<file path="src/rtl/ysyx_22040127_ifu.sv">
// Instruction fetch stage: owns the PC, keeps one imem request in flight and
// hands fetched instructions to decode. Redirects from ID and WB cancel in-flight work.
module ysyx_22040127_ifu #(
  parameter logic [31:0] RESET_PC = 32'h80000000
) (
  input  logic        clk,
  input  logic        rst,
  input  logic        id_allowin,
  input  logic        id_branch_taken,
  input  logic [31:0] id_branch_result,
  input  logic        wb_mret,
  input  logic [31:0] wb_mepc,
  output logic        imem_req_valid,
  input  logic        imem_req_ready,
  output logic [31:0] imem_req_addr,
  input  logic        imem_resp_valid,
  input  logic [63:0] imem_resp_data,
  output logic        if_to_id_valid,
  output logic [63:0] if_to_id_bus,
  output logic [31:0] if_pc
);

  typedef enum logic [1:0] {
    IDLE = 2'd0,
    REQ  = 2'd1,
    WAIT = 2'd2,
    HOLD = 2'd3
  } state_t;

  state_t      state_reg, state_next;
  logic [31:0] pc_reg, pc_next;
  logic [31:0] inst_reg, inst_next;
  logic        drop_reg, drop_next;

  logic        redir;
  logic [31:0] redir_target;
  logic        kill_inst;

  // WB is older than ID, so its redirect takes priority.
  assign redir        = wb_mret | id_branch_taken;
  assign redir_target = wb_mret ? wb_mepc : id_branch_result;

  always_ff @(posedge clk) begin
    if (rst) begin
      state_reg <= IDLE;
      pc_reg    <= RESET_PC;
      inst_reg  <= 32'h0;
      drop_reg  <= 1'b0;
    end else begin
      state_reg <= state_next;
      pc_reg    <= pc_next;
      inst_reg  <= inst_next;
      drop_reg  <= drop_next;
    end
  end

  always_comb begin
    state_next = state_reg;
    pc_next    = pc_reg;
    inst_next  = inst_reg;
    drop_next  = drop_reg;
    if (redir) begin
      pc_next = redir_target;
    end
    case (state_reg)
      IDLE: state_next = REQ;
      REQ: begin
        // A redirect without acceptance simply retargets the pending request.
        if (imem_req_ready) begin
          state_next = WAIT;
          drop_next  = redir;
        end
      end
      WAIT: begin
        if (imem_resp_valid) begin
          drop_next = 1'b0;
          if (drop_reg || redir) begin
            state_next = REQ;
          end else begin
            inst_next  = pc_reg[2] ? imem_resp_data[63:32] : imem_resp_data[31:0];
            state_next = HOLD;
          end
        end else if (redir) begin
          drop_next = 1'b1;
        end
      end
      HOLD: begin
        if (redir) begin
          inst_next  = 32'h0;
          state_next = REQ;
        end else if (id_allowin) begin
          pc_next    = pc_reg + 32'd4;
          state_next = REQ;
        end
      end
      default: state_next = IDLE;
    endcase
  end

  // Instruction being redirected away is turned into a bubble the same cycle.
  assign kill_inst = (state_reg == HOLD) && redir;

  assign imem_req_valid = ~rst && (state_reg == REQ);
  assign imem_req_addr  = {pc_reg[31:3], 3'b000};
  assign if_to_id_valid = ~rst && (state_reg == HOLD);
  assign if_to_id_bus   = rst ? 64'h0 : {(kill_inst ? 32'h0 : inst_reg), pc_reg};
  assign if_pc          = pc_reg;

endmodule

</file>
<file path="config.mk">
export PLATFORM = asap7
export DESIGN_NAME = ysyx_22040127_ifu
export DESIGN_NICKNAME = d
export VERILOG_FILES = /design/src/rtl/ysyx_22040127_ifu.sv
export SDC_FILE = /design/constraint.sdc
export NUM_CORES = 1
export LEC_CHECK = 0
export BUFFER_PORTS_ARGS = -buffer_cell BUFx2_ASAP7_75t_R
export CORE_ASPECT_RATIO = 1.75
export CORE_UTILIZATION = 53
export CORNER = WC
export DETAILED_ROUTE_END_ITERATION = 6
export GPL_ROUTABILITY_DRIVEN = 0
export PLACE_DENSITY = 0.89
export SETUP_SLACK_MARGIN = 50.0
export SKIP_LAST_GASP = 1
export SLEW_MARGIN = 40
export SYNTH_ARGS = -nofsm -noshare
export SYNTH_HDL_FRONTEND = slang
export SYNTH_SLANG_ARGS = --single-unit
</file>
<file path="constraint.sdc">
# times in ps, capacitances in fF
create_clock -name clk -period 1383 [get_ports clk]
set_clock_uncertainty 10 [all_clocks]
set_input_delay 276.6 -clock clk [delete_from_list [all_inputs] [get_ports clk]]
set_output_delay 276.6 -clock clk [all_outputs]
set_load 1 [all_outputs]
</file>
==> summary by stage <==
Power
The clock network burns approximately 31% of the power. The total design power is around 0.13 mW. Dividing total power by cell area gives a power density of 1410 mW/mm^2.

The proportion of total power due to net switching is ~29%. The internal portion of the total power is 0.0893 mW. For this design the total switching power over the nets is about 0.036 mW. The worst-case IR drop observed on VDD is just under 0.5 mV. Combinational logic burns between 20% and 30% of the power. Sequential cells account for 41.9% of the total power. In this run the static leakage power is 1130 nW.

Job
Max-cap violations in this run came to 0.

Global routing
Entering global routing, the biggest net connects 65 pins. The via count of the first global-routing pass is ~6.4k. The wire length of the first global-routing pass is 2980 um.

In the global route stage, overall resource usage came out at 12.4%. The total overflow left after global routing is 0.

CTS
The clock transition at the registers of the reported paths is approximately 36 ps. The library cell used as clock root buffer is BUFx4. The clock latency reported for the late side of the worst-skew pair is ~92 ps. TritonCTS built the clock tree.

The number of buffers inserted to repair setup after CTS is 0. The TritonCTS buffer count is 9. The CTS sink count is 67. The number of H-tree levels is 3.

The number of buffers on the longest clock path is 2. In this run, post-CTS hold repair placed 0 buffers. The count of instances resized after the clock tree is built is 0.

Timing
The final critical-path required period is 952 ps. The remaining max-slew budget at the tightest pin is 45.0%. Hold is met by 90.1 ps. In the post-route analysis, the smallest setup slack over all paths is about 430 ps. The final number of setup-violating endpoints is 0. The worst path uses 68.9% of the clock period. Setup total negative slack on the finished layout was measured at 0 ps. The transition time at the pin with the least slew margin is 176 ps. Derived from the worst setup path, the maximum achievable clock frequency is approximately 1.1 GHz.

The hold violation count in the final report is 0. Setup repair after global routing left no endpoint under its margin. The max-slew violation count was 0.

Finish
At the end of the flow, the number of nets in the layout was roughly 970. Of the cells placed in the final design, the portion with a size suffix greater than 1 is a little under half. Relative to the synthesized area, the layout overhead comes to 26.6%. Once layout is complete, the utilization of the core stands at 68.4%. The number of standard cells in the layout, taps in and fillers out is 949.

Leaving out fill and tap cells, the most frequent cells in the layout are 264 x BUFx2, 95 x AO21x1, 69 x NOR2x1, 66 x DFFHQNx1, 46 x INVx1. The number of antenna cells inserted is 0. The final-layout fill cell count is approximately 710. Summing all flip-flop and latch instances after layout gives 19.6 um^2. The most frequent standard cell in the layout excluding fill and tap cells is BUFx2. The multi-input combinational cells in the finished layout cover a total of about 42 um^2. The cell area after layout is 90.0 um^2.

Die
The die extent in y is 17.3 um. The die area is about 190 um^2. In this run the standard cell core region covers roughly 130 um^2. between 200 and 300 I/O pins were placed. The initial standard-cell utilization of the core is between 50% and 60%.

The die is 10.8 um wide. The number of cell rows is 56.

Run status
The flow ran to the end, and the final reports show no timing, DRC or antenna violations.

Worst setup path
The worst stage delay on the critical path is just under 100 ps. The category of the worst setup path launch point is an input port. The category of the critical setup timing path is input port to primary output. The slowest stage of the critical path is the OR2x2 cell. The critical path goes through BUFx2 -> OR2x2 -> AO21x2 -> BUFx6f -> BUFx6f -> NOR2x1 -> BUFx2. Along the worst path, the maximum fanout reaches 20. The kind of end point of the critical path is a primary output. The data arrival time at the worst-slack endpoint is approximately 670 ps. At the worst endpoint, the required time is about 1100 ps.

Routing
The total via count after detailed routing is between 6k and 7k. The remaining antenna violation count is 0. Dividing the detail-routed via count by the number of cells gives about 6.7. The first-pass iteration count of the detailed router is 4.

The post-detailed-route wirelength per cell is 2.05 um. The routed design uses 228 um of M4 wire. Detailed routing placed a total of around 1000 um of wire on M3. For this block, wires on M2 add up to around 580 um. The initial DRC count is ~120.

Summed over all layers, the routed wires come to around 1900 um. In the routed design, unresolved DRC markers number 0.

Placement
The final HPWL from detailed placement is between 1500 and 2000 um. The worst slack at placement is between 400 and 500 ps. The count of buffers added on input and output ports is 261.

Once placement completed, the tool counted placed cells totaling just over 900. The instance area at placement is 87.2 um^2.

Synthesis
Of the post-synthesis cell area, the dominant cell type holds a little over a quarter. By area the synthesized netlist is led by DFFHQNx1 27%, AO21x1 12%, BUFx2 9.5%. The Yosys warning count is 1. The share of synthesized area occupied by flip-flops and latches is between 20% and 30%. The cell area that synthesis handed to floorplanning was between 70 and 80 um^2. The number of distinct standard cells referenced by the synthesized netlist is 32. In the synthesized netlist, the number of instances is approximately 640. Synthesis inferred 67 register bits. Summed over all instances, the cell type with the most area after synthesis is DFFHQNx1. In this run the mean area of a mapped cell was approximately 0.11 um^2.

Hold path
The class of the tightest hold or removal check is flop to flop.
==> power by group through the flow <==
| stage | logic (mW) | clock network (mW) | registers (mW) |
|---|---|---|---|
| after floorplan | 0.0259 | 0 | 0.0529 |
| after global placement | 0.0335 | 0 | 0.0545 |
| after detailed placement | 0.0344 | 0 | 0.0546 |
| after CTS | 0.0346 | 0.0390 | 0.0529 |
| after global routing | 0.0365 | 0.0402 | 0.0532 |
| final | 0.0350 | 0.0385 | 0.0530 |
==> path summary, 6_finish.rpt <==
kind                                      start                to  slack, ps  depth (start not counted)
worst max-delay path            id_branch_taken  if_to_id_bus[45]        431                          7
worst min-delay path               inst_reg[22]      inst_reg[22]         90                          2
worst max register to register         if_pc[2]         if_pc[27]        788                          5
worst min register to register     inst_reg[22]      inst_reg[22]         90                          2
==> critical path, delay by kind of cell <==
family	cells	cell delay, ps
buf+inv	4	188
simple gates	2	118
compound gates	1	73
==> layout make-up <==
| type | instances | share of cell area [%] |
|---|---|---|
| inverter | 48 | 2.40 |
| clock buffer | 13 | 2.09 |
| tie | 3 | 0.146 |
| timing repair buffer | 275 | 23.1 |
| tap | 112 | 3.63 |
| multi-input combinational | 428 | 46.6 |
| clock inverter | 3 | 0.308 |
| sequential | 67 | 21.8 |
==> synth_stat cells <==
cell and n:
BUFx2 93, OA21x2 14, INVx1 48, AOI22x1 5
NAND2x1 37, NOR2x1 69, OR4x2 5, AOI21x1 5
OR3x1 23, XNOR2x2 14, AO21x1 96, OR4x1 13
AO221x1 4, AND2x2 42, OR2x2 4, AOI211x1 2
AO32x1 1, BUFx6f 3, DFFHQNx1 67, NOR3x1 2
NAND3x1 2, OR5x2 4, OR5x1 7, AND3x1 39
OA211x2 17, AO22x1 2, OAI21x1 7, AND4x1 7
OAI22x1 5, XNOR2x1 2, TIELOx1 1, BUFx3 3
==> per-layer routing <==
| metal | vias up | part of all wire (%) | track usage [%] |
|---|---|---|---|
| M7 | - | 0 | 0 |
| M6 | 0 | 0 | 0 |
| M5 | 0 | 6.7 | 5.10 |
| M4 | 155 | 12 | 4.64 |
| M3 | 510 | 52 | 27.8 |
| M2 | 3224 | 30 | 22.2 |
| M1 | 2504 | - | - |
==> kinds of logic (layout without fill, tap and decap cells) <==
kind of cell              count (synthesis)  count (layout)  synth area share (%)
and+or+nand+nor                         254             254                  32.8
AOI/OAI and AO/OA                       158             158                  22.5
buffers and inverters                   147             339                  13.5
DFF                                      67              67                  27.5
xor gates and xnor gates                 16              16                  3.65
other                                     1               3                0.0616
Note: power is estimated with default switching activity, not from simulation.
